File: config.mk
export PLATFORM = asap7
export DESIGN_NAME = mc_cpu_core
export DESIGN_NICKNAME = d
export VERILOG_FILES = /design/src/rtl/cpu_pkg.sv /design/src/rtl/mc_regfile.sv /design/src/rtl/mc_cpu_core.sv
export SDC_FILE = /design/constraint.sdc
export NUM_CORES = 1
export LEC_CHECK = 0
export BUFFER_PORTS_ARGS = -buffer_cell BUFx2_ASAP7_75t_R
export CAP_MARGIN = 25
export CORE_ASPECT_RATIO = 1.75
export CORE_MARGIN = 1
export CORE_UTILIZATION = 55
export CORNER = WC
export DETAILED_ROUTE_END_ITERATION = 6
export PLACE_DENSITY_LB_ADDON = 0.1
export SYNTH_ARGS = -nofsm -noshare
export SYNTH_HDL_FRONTEND = slang
export SYNTH_SLANG_ARGS = --single-unit
File: constraint.sdc
# times in ps, capacitances in fF
create_clock -name clk -period 820 [get_ports clk]
set_clock_uncertainty 10 [all_clocks]
set_input_delay 164 -clock clk [delete_from_list [all_inputs] [get_ports clk]]
set_output_delay 164 -clock clk [all_outputs]
set_load 0.5 [all_outputs]
File: src/rtl/cpu_pkg.sv
// cpu_pkg: opcode and FSM encodings, instruction field positions and a
// sign-extension helper shared by the multi-cycle core.
package cpu_pkg;

   typedef enum logic [3:0] {
      OP_NOP  = 4'd0,
      OP_ADD  = 4'd1,
      OP_SUB  = 4'd2,
      OP_AND  = 4'd3,
      OP_OR   = 4'd4,
      OP_XOR  = 4'd5,
      OP_NOT  = 4'd6,
      OP_SHL  = 4'd7,
      OP_SHR  = 4'd8,
      OP_LD   = 4'd9,
      OP_ST   = 4'd10,
      OP_BEQ  = 4'd11,
      OP_JMP  = 4'd12,
      OP_LDI  = 4'd13,
      OP_HALT = 4'd14,
      OP_ILL  = 4'd15
   } opcode_e;

   typedef enum logic [2:0] {
      S_FETCH,
      S_DECODE,
      S_EXEC,
      S_MEM,
      S_WB,
      S_HALT
   } state_e;

   localparam int unsigned OP_LSB  = 12;
   localparam int unsigned RA_LSB  = 9;
   localparam int unsigned RB_LSB  = 6;
   localparam int unsigned RD_LSB  = 3;
   localparam int unsigned IMM6_W  = 6;
   localparam int unsigned IMM9_W  = 9;
   localparam int unsigned IMM12_W = 12;

   // Sign-extends the low `width` bits of val to 32 bits.
   function automatic logic [31:0] sext(input logic [11:0] val, input int unsigned width);
      logic [31:0] t;
      t = {20'b0, val} << (32 - width);
      return $signed(t) >>> (32 - width);
   endfunction

endpackage

File: src/rtl/mc_regfile.sv
// mc_regfile: 8 x DW general-purpose registers, two asynchronous read ports,
// one synchronous write port, R0 hardwired to zero, synchronous active-low clear.
module mc_regfile
   import cpu_pkg::*;
#(
   parameter int unsigned DW = 16
) (
   input  logic          clk_i,
   input  logic          rst_ni,
   input  logic [2:0]    ra_addr_i,
   output logic [DW-1:0] ra_data_o,
   input  logic [2:0]    rb_addr_i,
   output logic [DW-1:0] rb_data_o,
   input  logic          we_i,
   input  logic [2:0]    wa_i,
   input  logic [DW-1:0] wd_i
);

   logic [DW-1:0] regs_q [8];

   always_ff @(posedge clk_i) begin
      if (!rst_ni) begin
         for (int unsigned i = 0; i < 8; i++) regs_q[i] <= '0;
      end else if (we_i && (wa_i != 3'd0)) begin
         regs_q[wa_i] <= wd_i;
      end
   end

   assign ra_data_o = (ra_addr_i == 3'd0) ? '0 : regs_q[ra_addr_i];
   assign rb_data_o = (rb_addr_i == 3'd0) ? '0 : regs_q[rb_addr_i];

endmodule

File: src/rtl/mc_cpu_core.sv
// mc_cpu_core: multi-cycle 16-bit-instruction core (fetch/decode/exec/mem/wb)
// with req/ack data memory. Define ILLEGAL_TRAP_EN to trap opcode 15 into HALT.
module mc_cpu_core
   import cpu_pkg::*;
#(
   parameter int unsigned DW  = 16,
   parameter int unsigned AW  = 8,
   parameter int unsigned DAW = 8
) (
   input  logic           clk,
   input  logic           rst,
   output logic [AW-1:0]  imem_addr,
   input  logic [15:0]    imem_rdata,
   output logic           dmem_req,
   output logic           dmem_we,
   output logic [DAW-1:0] dmem_addr,
   output logic [DW-1:0]  dmem_wdata,
   input  logic [DW-1:0]  dmem_rdata,
   input  logic           dmem_ack,
   output logic           retire,
   output logic           halted,
   output logic           illegal
);

   localparam int unsigned SHW = $clog2(DW);

   state_e         state_q, state_d;
   logic [AW-1:0]  pc_q, pc_d;
   logic [15:0]    ir_q, ir_d;
   logic [DW-1:0]  a_q, a_d, b_q, b_d, res_q, res_d;

   opcode_e        op;
   logic [2:0]     ra, rb, rd;
   logic [DW-1:0]  imm6_s, imm9_s, rf_a, rf_b;
   logic [AW-1:0]  br_off;
   logic           rf_we;
   logic [2:0]     rf_wa;

`ifdef ILLEGAL_TRAP_EN
   logic illegal_q, illegal_d;
   assign illegal = illegal_q;
`else
   assign illegal = 1'b0;
`endif

   assign op     = opcode_e'(ir_q[OP_LSB +: 4]);
   assign ra     = ir_q[RA_LSB +: 3];
   assign rb     = ir_q[RB_LSB +: 3];
   assign rd     = ir_q[RD_LSB +: 3];
   assign imm6_s = DW'(sext(12'(ir_q[IMM6_W-1:0]), IMM6_W));
   assign imm9_s = DW'(sext(12'(ir_q[IMM9_W-1:0]), IMM9_W));
   assign br_off = AW'(sext(12'(ir_q[IMM6_W-1:0]), IMM6_W));

   mc_regfile #(.DW(DW)) u_regfile (
      .clk_i     (clk),
      .rst_ni    (rst),
      .ra_addr_i (ra),
      .ra_data_o (rf_a),
      .rb_addr_i (rb),
      .rb_data_o (rf_b),
      .we_i      (rf_we),
      .wa_i      (rf_wa),
      .wd_i      (res_q)
   );

   always_ff @(posedge clk) begin
      if (!rst) begin
         state_q <= S_FETCH;
         pc_q    <= '0;
         ir_q    <= '0;
         a_q     <= '0;
         b_q     <= '0;
         res_q   <= '0;
      end else begin
         state_q <= state_d;
         pc_q    <= pc_d;
         ir_q    <= ir_d;
         a_q     <= a_d;
         b_q     <= b_d;
         res_q   <= res_d;
      end
   end

`ifdef ILLEGAL_TRAP_EN
   always_ff @(posedge clk) begin
      if (!rst) illegal_q <= 1'b0;
      else      illegal_q <= illegal_d;
   end
`endif

   always_comb begin
      state_d = state_q;
      pc_d    = pc_q;
      ir_d    = ir_q;
      a_d     = a_q;
      b_d     = b_q;
      res_d   = res_q;
      rf_we   = 1'b0;
      rf_wa   = rd;
      retire  = 1'b0;
`ifdef ILLEGAL_TRAP_EN
      illegal_d = illegal_q;
`endif
      case (state_q)
         S_FETCH: begin
            ir_d    = imem_rdata;
            state_d = S_DECODE;
         end
         S_DECODE: begin
            a_d     = rf_a;
            b_d     = rf_b;
            state_d = S_EXEC;
         end
         S_EXEC: begin
            state_d = S_WB;
            case (op)
               OP_ADD: res_d = a_q + b_q;
               OP_SUB: res_d = a_q - b_q;
               OP_AND: res_d = a_q & b_q;
               OP_OR:  res_d = a_q | b_q;
               OP_XOR: res_d = a_q ^ b_q;
               OP_NOT: res_d = ~a_q;
               OP_SHL: res_d = a_q << b_q[SHW-1:0];
               OP_SHR: res_d = a_q >> b_q[SHW-1:0];
               OP_LDI: res_d = imm9_s;
               OP_LD, OP_ST: begin
                  res_d   = a_q + imm6_s;
                  state_d = S_MEM;
               end
               // Control transfers retire straight from EXEC, skipping WB.
               OP_BEQ: begin
                  pc_d    = (a_q == b_q) ? pc_q + 1'b1 + br_off : pc_q + 1'b1;
                  retire  = 1'b1;
                  state_d = S_FETCH;
               end
               OP_JMP: begin
                  pc_d    = AW'(ir_q[IMM12_W-1:0]);
                  retire  = 1'b1;
                  state_d = S_FETCH;
               end
               OP_HALT: state_d = S_HALT;
`ifdef ILLEGAL_TRAP_EN
               OP_ILL: begin
                  illegal_d = 1'b1;
                  state_d   = S_HALT;
               end
`endif
               default: ;
            endcase
         end
         S_MEM: begin
            if (dmem_ack) begin
               if (op == OP_LD) res_d = dmem_rdata;
               state_d = S_WB;
            end
         end
         S_WB: begin
            pc_d    = pc_q + 1'b1;
            retire  = 1'b1;
            state_d = S_FETCH;
            case (op)
               OP_ADD, OP_SUB, OP_AND, OP_OR, OP_XOR, OP_NOT, OP_SHL, OP_SHR: rf_we = 1'b1;
               OP_LD: begin
                  rf_we = 1'b1;
                  rf_wa = rb;
               end
               OP_LDI: begin
                  rf_we = 1'b1;
                  rf_wa = ra;
               end
               default: ;
            endcase
         end
         S_HALT: ;
         default: state_d = S_FETCH;
      endcase
   end

   assign imem_addr  = pc_q;
   assign dmem_req   = (state_q == S_MEM);
   assign dmem_we    = (op == OP_ST);
   assign dmem_addr  = res_q[DAW-1:0];
   assign dmem_wdata = b_q;
   assign halted     = (state_q == S_HALT);

endmodule

==> qor.csv, run 1 <==
metric;value;unit
worst_path_largest_cell_delay;96;ps
critical-path-top-delay-family;simple AND/OR/NAND/NOR gates;
grt_overflow;0;
post_synth_top_area_share;0.243;
grt_util_all_layers;0.158;
finalHoldViolations;0;
port_buffers;70;
hold_buffers;0;
syn-instance-count;1996;
cp.arrival;623;ps
ant_nets;0;
gp_congestion;0.652;
insertedDiodeCount;0;
hold_path_startpoint;rst;
min-delay-path-class;in2reg;
detail_route.wl_per_cell;3.24;um
area_delta_synth_final;3.12;%
crit-reg2reg-capture;res_q[12]$_SDFFE_PN0P_;
clock_latency;119;ps
finalSetupViolations;0;
worst-slew-pin-transition;306;ps
postSynthRegisterBits;193;
floorplan.rows;100;
power_frac_clock;0.283;
die-area;511;um^2
worst-setup-path-type;reg2out;
synth_cell_type_count;41;
tritoncts.num_buffers;17;
netlist_top_cells_area;DFFHQNx1_ASAP7_75t_R, OA211x2_ASAP7_75t_R, OAI21x1_ASAP7_75t_R;
final.setup.tns;0;ps
via_count_of_the_first_global_routing_pass;16980;
synthArstFlopShare;0;
clock_tree.htree_level_count;4;
clock_path_buffers;2;
layout.cell_area.non_filler;239;um^2
synth_top_flop_cell;DFFHQNx1_ASAP7_75t_R;
cp_cell_sequence;BUFx2, NOR2x1, NAND2x1, AO21x1, OR2x2, AND2x2, INVx1, BUFx2;
internal_power;0.525;mW
end_kind;output port;
post-dp-hpwl;5060;um
postRouteWirelength;6900;um
detail_route.drc_violations;0;
die_h;29.2;um
irDropWorstVdd;0.00193;V
grt_setup_unrepaired;no;
power_frac_comb;0.405;
holdPathEnd;imem_addr[3]$_SDFFE_PN0P_;
initial_utilization;0.556;
static-leakage-power;3320;nW
finalCriticalPeriod;797;ps
r2r_cells;14;
power.net_switching;0.304;mW
cp_max_fo;21;
tritoncts;done;
number_of_drc_markers_in_iteration_0;719;
viasPerCell;9.08;
timing.critical_path.slowest_stage_cell;DFFHQNx1_ASAP7_75t_R;
grt_start_max_net_pins;97;
ys_seq_area_frac;0.243;
cts_repair_resize_count;0;
synth-warning-count;1;
slew_viol_final;0;
cp-start-kind;flip-flop;
drt_first_pass_iters;4;
mostFrequentLayoutCell;DFFHQNx1_ASAP7_75t_R;
drv_cap;0;
synthDominantAreaCellType;DFFHQNx1_ASAP7_75t_R;
reg2reg_setup_slack;72;ps
grt_pass1_wl;9940;um
drive_above_1_share;0.359;
die_w;17.5;um
critical_path_required;646;ps
hold-path-cell-count;2;
clock-root-buffer;BUFx8_ASAP7_75t_R;
critical_path_buf_inv_count;3;
powerDensity;3480;nW/um^2
timing.max_slew.rel_slack;0.0453;
cts.sink_count;193;
power.switching_fraction;0.365;
max_freq;1250;MHz
cell_area_synth;232;um^2
via_count;19321;
cts_post_setup_buffers_inserted;0;
io-pin-count;72;
rr_startpoint;ir_q[13]$_SDFFE_PN0P_;
power_frac_seq;0.312;
critical-path-top-cell-by-count;BUFx2_ASAP7_75t_R;
detailed_place.area;231;um^2
outcome;finished, final reports clean;
mostFrequentLayoutCells;DFFHQNx1_ASAP7_75t_R, OR3x1_ASAP7_75t_R, AO21x1_ASAP7_75t_R;
number_of_nets_in_the_final_layout;1956;
worst_setup_hold_path_clk_slew;28;ps
postSynthAreaPerCell;0.116;um^2
design.core.area;417;um^2
fin_crit_share;0.972;
mappedNetlistNets;2037;
## cell type report
| cell class | instances | area (um^2) |
|---|---|---|
| Fill cell | 2339 | 178 |
| Clock inverter | 13 | 2.49 |
| Multi-Input combinational cell | 1445 | 153 |
| Timing Repair Buffer | 128 | 9.58 |
| Tap cell | 200 | 5.83 |
| Inverter | 129 | 5.69 |
| Tie cell | 1 | 0.0437 |
| Sequential cell | 193 | 56.4 |
| Clock buffer | 19 | 5.95 |
## per-stage QoR
step           utilization  hold WS [ps]  total power, mW  std cells  setup WS (ps)
2_1_floorplan            -          80.9            0.553       1996          0.574
5_1_grt              0.573          78.4            0.850       2128         0.0654
3_5_place_dp         0.553          85.1            0.597       2096           78.3
3_3_place_gp         0.553          83.0            0.595       2096           81.4
4_1_cts              0.573          79.7            0.828       2128           21.6
6_report             0.573          81.3            0.833       2128           22.6
## kinds of logic after synthesis
family,count (synthesis),share of synthesized area
and+or+nand+nor,654,0.254
other,1,0.000189
xor gates and xnor gates,63,0.0436
buffers and inverters,357,0.0969
AOI/OAI and AO/OA,701,0.346
adders and majority gates,27,0.0172
DFF,193,0.243
## power groups by stage
stage               Sequential (mW)  Clock (mW)  Combinational (mW)
global placement              0.266           0               0.328
global route                  0.260       0.243               0.347
floorplan                     0.251           0               0.302
CTS                           0.259       0.238               0.331
detailed placement            0.266           0               0.331
finish                        0.260       0.236               0.337
## registers in the layout, indices dropped and copies added, names as in the netlist, named ones only
name and cells:
a_q 16, u_regfile.regs_q 112, dmem_wdata 16, state_q 3, ir_q 16, res_q 16
imem_addr 8
## metal layers
layer,up-vias,track usage,wire (um)
M1,6919,-,-
M2,10668,0.316,2140
M3,1501,0.360,3740
M4,230,0.0282,673
M5,3,0.0576,351
M6,0,0,1
M7,-,0,0
## worst max-delay path by stage
stage / endpoint / slack (ps) / start / cells past startpoint
floorplan: res_q[10]$_SDFFE_PN0P_ / 0.6 / ir_q[12]$_SDFFE_PN0P_ / 17
global placement: res_q[12]$_SDFFE_PN0P_ / 81 / ir_q[13]$_SDFFE_PN0P_ / 14
detailed placement: res_q[12]$_SDFFE_PN0P_ / 78 / ir_q[13]$_SDFFE_PN0P_ / 14
CTS: retire / 22 / ir_q[12]$_SDFFE_PN0P_ / 8
global route: retire / 0.07 / ir_q[12]$_SDFFE_PN0P_ / 8
finish: retire / 23 / ir_q[12]$_SDFFE_PN0P_ / 8
## worst reg2reg max path: stages, from the launching register on
cell and delay [ps]:
DFFHQNx1_ASAP7_75t_R 101, XOR2x2_ASAP7_75t_R 57, AND3x2_ASAP7_75t_R 35, AND2x2_ASAP7_75t_R 31, AO21x1_ASAP7_75t_R 39, OR2x2_ASAP7_75t_R 40
FAx1_ASAP7_75t_R 61, NOR2x1_ASAP7_75t_R 40, OA31x2_ASAP7_75t_R 46, OAI21x1_ASAP7_75t_R 37, AOI211x1_ASAP7_75t_R 65, OR3x1_ASAP7_75t_R 60
AO21x1_ASAP7_75t_R 33, AO221x1_ASAP7_75t_R 46, AOI21x1_ASAP7_75t_R 18
## Yosys cell counts, types with 12 or more instances
library cell,count
AND2x2_ASAP7_75t_R,122
AND3x1_ASAP7_75t_R,92
AND4x1_ASAP7_75t_R,19
AO21x1_ASAP7_75t_R,154
AO221x1_ASAP7_75t_R,12
AO32x1_ASAP7_75t_R,45
AOI211x1_ASAP7_75t_R,14
AOI21x1_ASAP7_75t_R,27
BUFx2_ASAP7_75t_R,222
DFFHQNx1_ASAP7_75t_R,193
INVx1_ASAP7_75t_R,129
MAJx2_ASAP7_75t_R,21
NAND2x1_ASAP7_75t_R,133
NOR2x1_ASAP7_75t_R,38
OA211x2_ASAP7_75t_R,146
OA21x2_ASAP7_75t_R,103
OA31x2_ASAP7_75t_R,15
OAI21x1_ASAP7_75t_R,143
OAI22x1_ASAP7_75t_R,14
OR2x2_ASAP7_75t_R,40
OR3x1_ASAP7_75t_R,168
OR4x1_ASAP7_75t_R,15
XNOR2x2_ASAP7_75t_R,46
XOR2x2_ASAP7_75t_R,16
(Power assumes the default switching activity.)
==> inputs of run 2 (changes only) <==
==> constraint.sdc (replaced) <==
# times in ps, capacitances in fF
create_clock -name clk -period 870 [get_ports clk]
set_clock_uncertainty 10 [all_clocks]
set_input_delay 174 -clock clk [delete_from_list [all_inputs] [get_ports clk]]
set_output_delay 174 -clock clk [all_outputs]
set_load 0.5 [all_outputs]
==> run 2 against run 1 <==
  * Critical path type unchanged
  * Combinational power is 7.7% lower
  * Worst hold slack better by 5.0 ps
  * Utilization is 0.052 points lower
  * Largest power group unchanged
  * Cell area hardly changed
  * Largest cell class unchanged
==> qor.csv, run 2 (same netlist as run 1, synthesis figures left out) <==
metric;value;unit
detail_route.drc_violations;0;
cts_post_setup_buffers_inserted;0;
ant_nets;0;
drv_cap;0;
worst_setup_hold_path_clk_slew;24;ps
outcome;finished, final reports clean;
number_of_drc_markers_in_iteration_0;556;
floorplan.rows;100;
grt_setup_unrepaired;no;
cp-start-kind;flip-flop;
via_count;19358;
grt_util_all_layers;0.164;
drt_first_pass_iters;7;
design.core.area;417;um^2
area_delta_synth_final;3.02;%
detail_route.wl_per_cell;3.39;um
initial_utilization;0.556;
dr_wl_m4;737;um
worst-setup-path-type;reg2out;
viasPerCell;9.15;
wirelength_m2;2230;um
finalHoldViolations;0;
final.setup.tns;0;ps
min-delay-path-class;reg2reg;
setup_ws;51.5;ps
grt_pass1_wl;10200;um
critical_path_required;686;ps
worst-slew-pin-transition;268;ps
fin_crit_share;0.941;
detailroute.wirelength.m3;3730;um
clock_path_buffers;2;
max_freq;1220;MHz
cts_repair_resize_count;0;
insertedDiodeCount;0;
via_count_of_the_first_global_routing_pass;16902;
die_h;29.2;um
cp.arrival;634;ps
clock_latency;120;ps
mostFrequentLayoutCell;DFFHQNx1_ASAP7_75t_R;
gp_congestion;0.691;
tritoncts.num_buffers;17;
reg2reg_setup_slack;83;ps
port_buffers;70;
die-area;511;um^2
number_of_nets_in_the_final_layout;1944;
power_after_layout;0.788;mW
drive_above_1_share;0.355;
mostFrequentLayoutCells;DFFHQNx1_ASAP7_75t_R, OR3x1_ASAP7_75t_R, AO21x1_ASAP7_75t_R;
max_flop_register;u_regfile.regs_q;
io-pin-count;72;
irDropWorstVdd;0.00199;V
cp_max_fo;21;
grt_overflow;0;
hold_buffers;0;
end_kind;output port;
powerDensity;3300;nW/um^2
post-dp-hpwl;5230;um
grt_start_max_net_pins;81;
die_w;17.5;um
clock-root-buffer;BUFx8_ASAP7_75t_R;
dp_slack;90.6;ps
tritoncts;done;
max_ffs_per_register;112;
finalSetupViolations;0;
timing.max_slew.rel_slack;0.161;
static-leakage-power;3310;nW
postRouteWirelength;7180;um
clock_tree.htree_level_count;4;
slew_viol_final;0;
finalCriticalPeriod;818;ps
cts.sink_count;193;
## run 2: cell count changes in the layout (fill, tap and decap cells not counted), sizes merged
cell / previous run / this run
BUF: 147 / 136
CKINVDC: 5 / 8
INV: 137 / 133
## run 2: layout make-up
class,instances,area (um^2)
inverter,129,5.69
multi-input combinational,1445,153
fill,2292,178
clock buffer,20,6.02
timing repair buffer,116,8.72
tap,200,5.83
clock inverter,12,3.06
tie,1,0.0437
sequential,193,56.4
## run 2: final timing paths
check	start	end	cells after the start
max reg2reg	ir_q[12]$_SDFFE_PN0P_	res_q[12]$_SDFFE_PN0P_	14
min	u_regfile.regs_q[7][12]$_SDFFCE_PN0P_	u_regfile.regs_q[7][12]$_SDFFCE_PN0P_	2
max	ir_q[12]$_SDFFE_PN0P_	retire	8
min reg2reg	u_regfile.regs_q[7][12]$_SDFFCE_PN0P_	u_regfile.regs_q[7][12]$_SDFFCE_PN0P_	2
## run 2: critical path, stage by stage, from the launching register on
cell                  delay, ps
DFFHQNx1_ASAP7_75t_R         98
BUFx2_ASAP7_75t_R            93
NOR2x1_ASAP7_75t_R           71
NAND2x1_ASAP7_75t_R          30
AO21x1_ASAP7_75t_R           47
OR2x2_ASAP7_75t_R            43
AND2x2_ASAP7_75t_R           45
INVx1_ASAP7_75t_R            43
BUFx2_ASAP7_75t_R            43
## run 2: per-stage QoR
stage               hold slack, ps  std cells  utilization  cell area, um^2
finish                        86.3       2116        0.573              239
detailed placement            84.8       2084        0.551              230
floorplan                     80.9       1996            -              232
global route                  86.7       2116        0.573              239
global placement              83.2       2084        0.551              230
CTS                           85.5       2116        0.573              239
## run 2: routing by layer
layer  GRT usage  part of all wire  vias to the layer above
M1             -                 -                     6895
M2         0.340              0.31                    10605
M3         0.356              0.52                     1576
M4        0.0259              0.10                      276
M5        0.0724             0.066                        4
M6             0           0.00042                        2
M7       0.00119           0.00084                        -
## run 2: where the power goes
part / switching [mW] / internal (mW)
combinational: 0.162 / 0.146
sequential: 0.0284 / 0.222
clock: 0.0993 / 0.126
total: 0.290 / 0.495
